`config.mk`:
```
export PLATFORM = asap7
export DESIGN_NAME = vga_scan_ctrl
export DESIGN_NICKNAME = d
export VERILOG_FILES = /design/src/rtl/vga_pkg.sv /design/src/rtl/vga_mod_counter.sv /design/src/rtl/vga_scan_ctrl.sv
export SDC_FILE = /design/constraint.sdc
export NUM_CORES = 1
export LEC_CHECK = 0
export BUFFER_PORTS_ARGS = -buffer_cell BUFx2_ASAP7_75t_R
export CAP_MARGIN = 20
export CORE_MARGIN = 1
export CORE_UTILIZATION = 30
export CORNER = BC
export CTS_CLUSTER_SIZE = 10
export DETAILED_ROUTE_END_ITERATION = 8
export SYNTH_ARGS = -nofsm -noshare
export SYNTH_HDL_FRONTEND = slang
export SYNTH_HIERARCHICAL = 1
export SYNTH_MINIMUM_KEEP_SIZE = 0
export SYNTH_SLANG_ARGS = --single-unit
```
`constraint.sdc`:
```
# times in ps, capacitances in fF
create_clock -name clk -period 300 [get_ports clk]
set_clock_uncertainty 15 [all_clocks]
set_input_delay 15 -clock clk [delete_from_list [all_inputs] [get_ports clk]]
set_output_delay 15 -clock clk [all_outputs]
set_load 0.5 [all_outputs]
```
`src/rtl/vga_pkg.sv`:
```
// vga_pkg: shared 640x480 raster geometry (porch/sync/visible widths), counter and colour widths, bar helper.
// Latency: n/a (constants and a pure function only).
// Backpressure: n/a. Shared by vga_scan_ctrl and the pixel generator so both agree on the visible window.
package vga_pkg;

  localparam int CNT_W  = 10;   // scan counters; 799/524 max at default geometry
  localparam int RGB_W  = 8;    // RRRGGGBB

  // Horizontal line: back porch, visible, front porch, sync (scan origin is the back porch).
  localparam int H_BP   = 48;
  localparam int H_VIS  = 640;
  localparam int H_FP   = 16;
  localparam int H_SYNC = 96;

  // Vertical frame, same ordering.
  localparam int V_BP   = 33;
  localparam int V_VIS  = 480;
  localparam int V_FP   = 10;
  localparam int V_SYNC = 2;

  localparam int H_TOTAL_DEF = H_BP + H_VIS + H_FP + H_SYNC;  // 800
  localparam int V_TOTAL_DEF = V_BP + V_VIS + V_FP + V_SYNC;  // 525

  // Colour bars for the optional test pattern.
  localparam int BAR_W  = 80;
  localparam int N_BARS = 8;

  // x is the column relative to the first visible pixel. Bar k spreads its
  // three index bits across the R, G and B fields: {3{k[2]},3{k[1]},2{k[0]}}.
  function automatic logic [RGB_W-1:0] bar_color(input logic [CNT_W-1:0] x);
    logic [2:0] k;
    k = '0;
    for (int i = 1; i < N_BARS; i++) begin
      if (x >= CNT_W'(i * BAR_W)) k = 3'(i);
    end
    return {{3{k[2]}}, {3{k[1]}}, {2{k[0]}}};
  endfunction

endpackage

```
`src/rtl/vga_mod_counter.sv`:
```
// vga_mod_counter: modulo-MOD up counter with enable and a wrap pulse on the enabled terminal count.
// Latency: count updates on the clk after en; wrap is combinational (en && count == MOD-1).
// Backpressure: none; en is the only throttle.
// Ports: clk, rst_n (async, active-low), en, count (0..MOD-1), wrap.
module vga_mod_counter
  import vga_pkg::*;
#(
  parameter int MOD = 800
) (
  input  logic             clk,
  input  logic             rst_n,
  input  logic             en,
  output logic [CNT_W-1:0] count,
  output logic             wrap
);

  localparam logic [CNT_W-1:0] LAST = CNT_W'(MOD - 1);

  assign wrap = en && (count == LAST);

  always_ff @(posedge clk or negedge rst_n) begin
    if (!rst_n) begin
      count <= '0;
    end else if (en) begin
      count <= (count == LAST) ? '0 : count + CNT_W'(1);
    end
  end

endmodule

```
`src/rtl/vga_scan_ctrl.sv`:
```
// vga_scan_ctrl: VGA raster scan (col/row), colour-fetch handshake (req/next_color) and registered DAC outputs.
// Latency: each pixel spans 2 clk; req in its first clk, colour sampled at its end; rgb/hsync/vsync lag col/row by one pixel.
// Backpressure: none; the pixel generator must present next_color on the clk after every req.
// Ports: clk (2x pixel rate), rst_n (async, active-low), next_color, col, row, req, rgb (RRRGGGBB),
//   hsync/vsync (active-low), frame_start. Build option VGA_TEST_PATTERN_EN adds test_en (colour bars).
// Porch and sync widths are fixed; a non-default H_TOTAL/V_TOTAL grows or shrinks the visible area.
module vga_scan_ctrl
  import vga_pkg::*;
#(
  parameter int H_TOTAL = H_TOTAL_DEF,
  parameter int V_TOTAL = V_TOTAL_DEF
) (
  input  logic             clk,
  input  logic             rst_n,
`ifdef VGA_TEST_PATTERN_EN
  input  logic             test_en,
`endif
  input  logic [RGB_W-1:0] next_color,
  output logic [CNT_W-1:0] col,
  output logic [CNT_W-1:0] row,
  output logic             req,
  output logic [RGB_W-1:0] rgb,
  output logic             hsync,
  output logic             vsync,
  output logic             frame_start
);

  localparam int H_VIS_END    = H_TOTAL - H_FP - H_SYNC;  // first front-porch column
  localparam int H_SYNC_START = H_TOTAL - H_SYNC;
  localparam int V_VIS_END    = V_TOTAL - V_FP - V_SYNC;
  localparam int V_SYNC_START = V_TOTAL - V_SYNC;

  logic             pix_ce;
  logic             col_wrap;
  logic             row_wrap;
  logic             visible;
  logic             in_hsync;
  logic             in_vsync;
  logic [RGB_W-1:0] pix_color;

  // Pixel enable: low in the first clk of a pixel (request phase), high in
  // the second (colour arrives, outputs load, counters advance).
  always_ff @(posedge clk or negedge rst_n) begin
    if (!rst_n) pix_ce <= 1'b0;
    else        pix_ce <= ~pix_ce;
  end

  vga_mod_counter #(.MOD(H_TOTAL)) u_col (
    .clk   (clk),
    .rst_n (rst_n),
    .en    (pix_ce),
    .count (col),
    .wrap  (col_wrap)
  );

  // col_wrap already includes pix_ce, so the row steps once per line.
  vga_mod_counter #(.MOD(V_TOTAL)) u_row (
    .clk   (clk),
    .rst_n (rst_n),
    .en    (col_wrap),
    .count (row),
    .wrap  (row_wrap)
  );

  assign visible  = (col >= CNT_W'(H_BP)) && (col < CNT_W'(H_VIS_END)) &&
                    (row >= CNT_W'(V_BP)) && (row < CNT_W'(V_VIS_END));
  assign in_hsync = (col >= CNT_W'(H_SYNC_START));
  assign in_vsync = (row >= CNT_W'(V_SYNC_START));

  // One clk per visible pixel; the generator answers on the pix_ce=1 clk.
  assign req = ~pix_ce & visible;

`ifdef VGA_TEST_PATTERN_EN
  // req keeps flowing in pattern mode so the generator's view stays unchanged.
  assign pix_color = test_en ? bar_color(col - CNT_W'(H_BP)) : next_color;
`else
  assign pix_color = next_color;
`endif

  always_ff @(posedge clk or negedge rst_n) begin
    if (!rst_n) begin
      rgb         <= '0;
      hsync       <= 1'b1;
      vsync       <= 1'b1;
      frame_start <= 1'b0;
    end else begin
      // row_wrap implies the last pixel of the frame on a pix_ce edge.
      frame_start <= row_wrap;
      if (pix_ce) begin
        rgb   <= visible ? pix_color : '0;
        hsync <= ~in_hsync;
        vsync <= ~in_vsync;
      end
    end
  end

endmodule

```
==> results.cfg, run 1 <==
[timing]
finalSetupViolCount = 0
rsz0062_at_grt = no
fmax_mhz = 3594
worstMarginPinSlew_ps = 100.8
finalMaxSlewViolations = 0
slew_headroom_pct = 68.49
tns_ps = 0
finalHoldWorstSlack_ps = 7.777
period_needed_ps = 278.2
finalHoldViolCount = 0
fin_crit_sh_pct = 92.74

[final_layout]
diodes = 0
fin_area_um2 = 33.33
area_delta_synth_final_pct = 32.90
fillers = 436
instances_no_fill = 334
multi_input_area_um2 = 10.70
final_nets = 278
layout-drive-gt1-share_pct = 47.01
regArea_um2 = 12.13

[synthesis]
synth_top_area_cell = DFFASRHQNx1
yosys.area.top_type_share_pct = 48.37
syn_inst = 170
synth_seq_cells = 32
synth_warnings = 34
synth_area_leaders = DFFASRHQNx1 48%, XNOR2x2 7.0%, INVx1 5.4%, AO22x2 4.7%, AND2x2 4.5%
synth_seq_area_share_pct = 48.37
ys_dominant_reg_cell = DFFASRHQNx1
yosys-top-cells-count = 32 x DFFASRHQNx1, 31 x INVx1, 13 x AND2x2
synth_most_common_cell = DFFASRHQNx1
synth_area_um2 = 25.08
syn_area_per_cell_um2 = 0.1475
synthArstFlopShare_pct = 100.0
synthDistinctLibCells = 35

[die]
die_area_um2 = 124.1
die_w_um = 11.14
start_util_pct = 31.02
coreArea_um2 = 80.83
ios = 42
die_height_um = 11.14
rows = 33

[global_route]
grt_max_degree = 31
grt_usage_pct = 5.149
grt_pass1_wl_um = 823
grt_pass1_vias = 1820
overflow = 0

[placed_design]
post-place-cells = 305
placed_area_um2 = 31.06
numPortBuffers = 41
place.gp.congestion = 0.5221
hpwlAfterDp_um = 366.9

[clocking]
cts_tree = built
cts_resized = 0
cts_root_buffer = BUFx2
cts_setup_buffers = 0
clkTransAtPathRegs_ps = 22
clock_sinks = 32
clock_latency_ps = 37
cts_buffers = 5
cts_max_path_buffers = 2
htree_num_levels = 2
hold_buffers = 22

[detailed_routing]
drt_iter0_drc = 51
vias = 1856
drc = 0
ant_nets = 0
dr.pass1.iters = 4
routed_wirelength_um = 496
avgRoutedWirePerCell_um = 1.485
viasPerCell = 5.557

[setup_path]
startpoint_type = register
end_kind = register
setup.worst_path.start = u_col/count[0]
timing.rr.start = u_col/count[0]
reg2reg_to = u_row/count[6]
crit_end = u_row/count[6]
cp_max_fo = 5
arrival_ps = 287
r2r_slack_ps = 22
r2r_cells = 8
cp.required_ps = 309
critical_path_class = register to register

[power_and_ir_drop]
power.density_mw_per_mm2 = 6424
power.leakage_nw = 18.66
irDropWorstVdd_uv = 1483

[outcome]
status = completed

[hold_path]
hold_class = primary input to register

[job]
maxCapViolations = 0
## worst max-delay path, stage by stage, from the launching register on
cell         delay [ps]
DFFASRHQNx1          50
OR2x2                22
OR5x1                37
NOR2x1               14
AND4x1               30
INVx1                15
OR4x1                36
OR4x2                36
XNOR2x1               9
## metrics by stage
step | power, mW | worst slack [ps] | utilization [%]
finish | 0.2141 | 21.78 | 41.23
global route | 0.2217 | 14.22 | 41.23
CTS | 0.2158 | 21.59 | 41.23
detailed placement | 0.1092 | 26.42 | 38.42
global placement | 0.1091 | 28.57 | 38.42
floorplan | 0.1033 | 0.9108 | -
## sequential cells by signal, summed over array words and instances (netlist names)
register / cells
u_col/count: 10
u_row/count: 10
rgb: 8
frame_start: 1
hsync: 1
pix_ce: 1
vsync: 1
## worst min path at each step
stage / startpoint / endpoint / slack [ps] / cells past startpoint
2_1_floorplan: rst_n / hsync / -26 / 0
3_3_place_gp: rst_n / frame_start / 21 / 1
3_5_place_dp: rst_n / frame_start / 21 / 1
4_1_cts: next_color[7] / rgb[7] / 7 / 5
5_1_grt: next_color[7] / rgb[7] / 7 / 5
6_report: next_color[3] / rgb[3] / 8 / 5
## routing by layer
metal / wire [um] / global-route usage (%) / vias up
M1: - / - / 715
M2: 200 / 11.71 / 1023
M3: 234 / 9.920 / 92
M4: 48 / 2.417 / 26
M5: 13 / 1.119 / 0
M6: 0 / 0 / 0
M7: 0 / 0 / -
## layout by cell type, fill, tap and decap left out
cell | netlist | layout
BUFx2 | 2 | 69
DFFASRHQNx1 | 32 | 32
TIEHIx1 | 3 | 32
INVx1 | 31 | 31
AND2x2 | 13 | 13
XNOR2x2 | 11 | 11
OR4x1 | 8 | 8
AO22x2 | 8 | 8
OR2x2 | 6 | 6
NOR2x1 | 5 | 5
NAND2x1 | 5 | 5
AO21x1 | 5 | 5
INVx2 | 5 | 5
AND3x1 | 4 | 4
OAI21x1 | 4 | 4
AOI21x1 | 3 | 3
OR5x1 | 3 | 3
BUFx3 | 0 | 3
OR3x1 | 3 | 3
AOI22x1 | 2 | 2
OR3x4 | 2 | 2
NOR3x1 | 1 | 1
OR3x2 | 1 | 1
AOI211x1 | 1 | 1
OA33x2 | 1 | 1
AND4x2 | 1 | 1
BUFx12 | 0 | 1
AND4x1 | 1 | 1
OR2x4 | 1 | 1
OA21x2 | 1 | 1
OA211x2 | 1 | 1
AO32x1 | 1 | 1
OR4x2 | 1 | 1
XNOR2x1 | 1 | 1
AND3x2 | 1 | 1
## layout make-up
class                   count  area share [%]
clock buffers               7           2.012
inverters                  36           4.943
multi-input cells          95           32.11
flip-flops and latches     32           36.40
well taps                  66           5.774
tie cells                  32           4.199
repair buffers             66           14.57
## kinds of logic after synthesis
| kind of cell | after synthesis | share of synthesized area [%] |
|---|---|---|
| buffers and inverters | 40 | 8.430 |
| AOI/OAI and AO/OA | 27 | 13.43 |
| DFF | 32 | 48.37 |
| other | 3 | 0.5233 |
| and+or+nand+nor | 56 | 21.51 |
| xor gates and xnor gates | 12 | 7.733 |
## power breakdown
group / internal [mW] / leakage [nW] / switching, mW
clock network: 0.0491 / 0.489 / 0.0527
registers: 0.0942 / 3.35 / 0
logic: 0.00855 / 14.8 / 0.00952
total: 0.152 / 18.7 / 0.0623
No activity file was read; power rests on OpenSTA's default activity.
==> inputs of run 2 (changes only) <==
Clock period 300 ps to 270 ps, I/O delays scaled along.
==> results.cfg, run 2 (same netlist as run 1, synthesis figures left out) <==
[detailed_routing]
wl_m2_um = 213
wl_m4_um = 44
drc = 0
ant_nets = 0
viasPerCell = 5.389
topRoutingLayerUsed = M5
avgRoutedWirePerCell_um = 1.482
vias = 1843
wl_m3_um = 235
drt_iter0_drc = 51
dr.pass1.iters = 3
routed_wirelength_um = 507

[setup_path]
r2r_cells = 8
arrival_ps = 274
startpoint_type = register
end_kind = register
cp.required_ps = 279
critical_path_class = register to register
cp_max_fo = 5

[clocking]
cts_tree = built
clock_sinks = 32
cts_buffers = 5
htree_num_levels = 2
clkTransAtPathRegs_ps = 22
clock_latency_ps = 37
cts_max_path_buffers = 2
cts_root_buffer = BUFx2

[placed_design]
post-place-cells = 307
place.gp.congestion = 0.5159
hpwlAfterDp_um = 362.9
numPortBuffers = 41
placed_area_um2 = 31.33

[job]
maxCapViolations = 0

[final_layout]
instances_no_fill = 342
area_delta_synth_final_pct = 36.16
diodes = 0
final_nets = 286
layout_common_cells = 69 x BUFx2, 32 x DFFASRHQNx1, 32 x TIEHIx1
fin_area_um2 = 34.15
layout_commonest_cell = BUFx2
reg_top3 = u_col/count x10, u_row/count x10, rgb x8
layout-drive-gt1-share_pct = 50.00

[timing]
period_needed_ps = 265.2
worstMarginPinSlew_ps = 98.34
finalHoldViolCount = 0
fin_crit_sh_pct = 98.23
finalSetupViolCount = 0
rsz0062_at_grt = yes
slew_headroom_pct = 69.27
fmax_mhz = 3770
finalMaxSlewViolations = 0

[power_and_ir_drop]
power.density_mw_per_mm2 = 6970
total_power_mw = 0.2380
irDropWorstVdd_uv = 2116
power.leakage_nw = 19.96

[die]
start_util_pct = 31.02
die_height_um = 11.14
ios = 42
coreArea_um2 = 80.83
rows = 33
die_w_um = 11.14
die_area_um2 = 124.1

[outcome]
status = completed

[global_route]
overflow = 0
grt_pass1_vias = 1833
grt_max_degree = 31
grt_usage_pct = 5.126
grt_pass1_wl_um = 827

[hold_path]
hold_class = primary input to register
hold_depth = 5
[run 2: cell count changes in the layout (fill, tap and decap cells not counted)]
cell / before / now
NOR2x1: 5 / 4
INVx2: 5 / 7
INVx3: 0 / 1
BUFx3: 3 / 11
INVx1: 31 / 28
NOR2x2: 0 / 1
[run 2: critical path, stage by stage, from the launching register on]
cell         delay [ps]
DFFASRHQNx1          45
OR2x2                21
OR5x1                41
NOR2x2               11
AND4x1               27
INVx2                 9
OR4x1                35
OR4x2                36
XNOR2x1               9
[run 2: layout make-up]
class / count / area (um^2)
sequential: 32 / 12.13
clock buffer: 7 / 0.6707
fill: 456 / 46.69
multi-input combinational: 95 / 10.76
inverter: 36 / 1.706
tap: 66 / 1.925
timing repair buffer: 74 / 5.555
tie: 32 / 1.400
[run 2: per-layer routing]
layer / vias up / GRT usage (%)
M5: 0 / 1.187
M6: 0 / 0
M3: 80 / 9.845
M4: 26 / 2.351
M1: 731 / -
M7: - / 0
M2: 1006 / 11.67
[run 2: worst paths after layout]
check                               start  slack [ps]        endpoint
max                        u_col/count[1]           5  u_row/count[6]
min                         next_color[6]           7          rgb[6]
max reg2reg                u_col/count[1]           5  u_row/count[6]
min reg2reg                u_col/count[9]          24  u_col/count[9]
max in group asynchronous           rst_n         183  u_col/count[8]
min in group asynchronous           rst_n          11           hsync
[run 2: per-stage QoR]
step	util (%)	hold WS [ps]	setup slack [ps]	TNS, ps
CTS	41.58	5.900	2.868	0
finish	42.24	6.560	4.781	0
global route	42.24	5.913	-0.7380	-1.022
global placement	38.76	19.75	11.17	0
floorplan	-	-27.29	-17.27	-71.49
detailed placement	38.76	20.41	9.374	0
[run 2: report_power, final]
group | switching [mW] | internal [mW] | total, mW
logic | 0.0108 | 0.00951 | 0.0203
registers | 0 | 0.105 | 0.105
clock network | 0.0585 | 0.0545 | 0.113
[run 2: repair_timing]
| item | in CTS | in global routing |
|---|---|---|
| endpoints found under the hold margin | 40 | 0 |
| hold buffers | 22 | 0 |
| endpoints found under the setup margin | 0 | 4 |
| gates resized for setup | 0 | 1 |
| setup buffers | 0 | 6 |
==> inputs of run 3 (changes only) <==
Settings changed: CORE_MARGIN 1 to 1.5, SETUP_SLACK_MARGIN from default to 50.0, TNS_END_PERCENT from default to 20.
==> results.cfg, run 3 (same netlist as run 1, synthesis figures left out) <==
[outcome]
status = completed

[setup_path]
crit_path_cell_trace = OR2x2 > OR5x1 > NOR2x2 > AND4x1 > INVx2 > OR4x1 > OR4x2 > XNOR2x1
slowest_delay_ps = 45
cp_max_fo = 5
crit_slowest_cell = DFFASRHQNx1
critPathTopFamily = simple AND/OR/NAND/NOR gates
startpoint_type = register
r2r_slack_ps = 8
crit_buf_inv = 1
timing.rr.start = u_col/count[1]
arrival_ps = 271
end_kind = register
cp.required_ps = 279
critical_path_class = register to register
reg2reg_to = u_row/count[6]
r2r_cells = 8

[final_layout]
layout_commonest_cell = BUFx2
layout_common_cells = 70 x BUFx2, 32 x DFFASRHQNx1, 32 x TIEHIx1
layout-drive-gt1-share_pct = 50.71
final_nets = 289
final_util_pct = 42.33
diodes = 0
area_delta_synth_final_pct = 37.27
instances_no_fill = 346
reg_top3 = u_col/count x10, u_row/count x10, rgb x8

[die]
coreArea_um2 = 81.31
rows = 33
start_util_pct = 30.84
ios = 42
die_height_um = 12.14
die_area_um2 = 147.4
die_w_um = 12.14

[timing]
period_needed_ps = 262.0
finalHoldViolCount = 0
finalSetupViolCount = 0
finalMaxSlewViolations = 0
tns_ps = 0
rsz0062_at_grt = yes
slew_headroom_pct = 69.39
fmax_mhz = 3817
fin_crit_sh_pct = 97.04
worstMarginPinSlew_ps = 97.94

[global_route]
overflow = 0
grt_usage_pct = 4.505
grt_pass1_vias = 1850
grt_max_degree = 31
grt_pass1_wl_um = 885

[power_and_ir_drop]
total_power_mw = 0.2348
power.leakage_nw = 20.28
irDropWorstVdd_uv = 1767
power.density_mw_per_mm2 = 6821

[detailed_routing]
wl_m4_um = 36
viasPerCell = 5.419
dr.pass1.iters = 3
wl_m3_um = 233
routed_wirelength_um = 523
drt_iter0_drc = 77
vias = 1875
avgRoutedWirePerCell_um = 1.512
ant_nets = 0
drc = 0
wl_m2_um = 229

[placed_design]
numPortBuffers = 41
hpwlAfterDp_um = 386.3
place.gp.congestion = 0.5067
post-place-cells = 309

[clocking]
cts_root_buffer = BUFx2
clock_latency_ps = 37
clock_sinks = 32
cts_tree = built
clkTransAtPathRegs_ps = 22
cts_buffers = 5
cts_max_path_buffers = 2
htree_num_levels = 2

[hold_path]
hold_depth = 5
hold_class = primary input to register
whs_endpoint = rgb[5]
hp-start = next_color[5]

[job]
maxCapViolations = 0
-- run 3: cell count changes in the layout (fill, tap and decap cells not counted), sizes merged --
cell,delta
BUF,+4
-- run 3: per-stage QoR --
step | cell area, um^2 | hold WS [ps] | worst slack [ps]
after floorplan | 26.52 | -27.29 | -17.40
after detailed placement | 31.51 | 20.65 | 8.857
after CTS | 34.07 | 4.813 | 9.151
final | 34.42 | 5.824 | 7.999
after global routing | 34.42 | 4.613 | 3.137
after global placement | 31.51 | 20.78 | 10.63
-- run 3: metal layers --
metal	up-vias	global-route usage, %	part of all wire (%)
M7	-	0	0
M3	83	8.299	45
M2	1029	10.48	44
M5	0	1.542	4.6
M1	737	-	-
M4	26	1.791	6.9
M6	0	0	0
-- run 3: layout make-up --
| type | instances | area (um^2) |
|---|---|---|
| clock buffers | 8 | 0.6853 |
| well taps | 66 | 1.925 |
| inverters | 36 | 1.706 |
| tie cells | 32 | 1.400 |
| repair buffers | 77 | 5.817 |
| flip-flops and latches | 32 | 12.13 |
| fillers | 414 | 46.89 |
| multi-input cells | 95 | 10.76 |
-- run 3: how the worst max path moves through the flow --
| stage | start | end | slack (ps) | cells past startpoint |
|---|---|---|---|---|
| after CTS | u_col/count[0] | u_row/count[6] | 9 | 8 |
| after floorplan | pix_ce | u_row/count[6] | -17 | 11 |
| after global placement | pix_ce | u_row/count[6] | 11 | 9 |
| after detailed placement | pix_ce | u_row/count[6] | 9 | 9 |
| final | u_col/count[1] | u_row/count[6] | 8 | 8 |
| after global routing | u_col/count[1] | u_row/count[6] | 3 | 8 |
-- run 3: timing repair --
item,CTS,global route
hold buffers,22,0
pin swaps,6,5
endpoints found under the hold margin,40,0
setup buffers,3,4
setup endpoints to repair,11,12
gates resized for setup,1,0
-- run 3: worst reg2reg max path, delay by kind of cell, from the launching register on --
family,cells,stage delay (ps)
buf+inv,1,10
xor+xnor,1,10
simple gates,6,170
flops,1,45
-- run 3: power by group --
group	leakage (nW)	switching, mW	internal [mW]
Sequential	3.35	0	0.105
Combinational	16.5	0.0106	0.00950
Clock	0.457	0.0591	0.0508
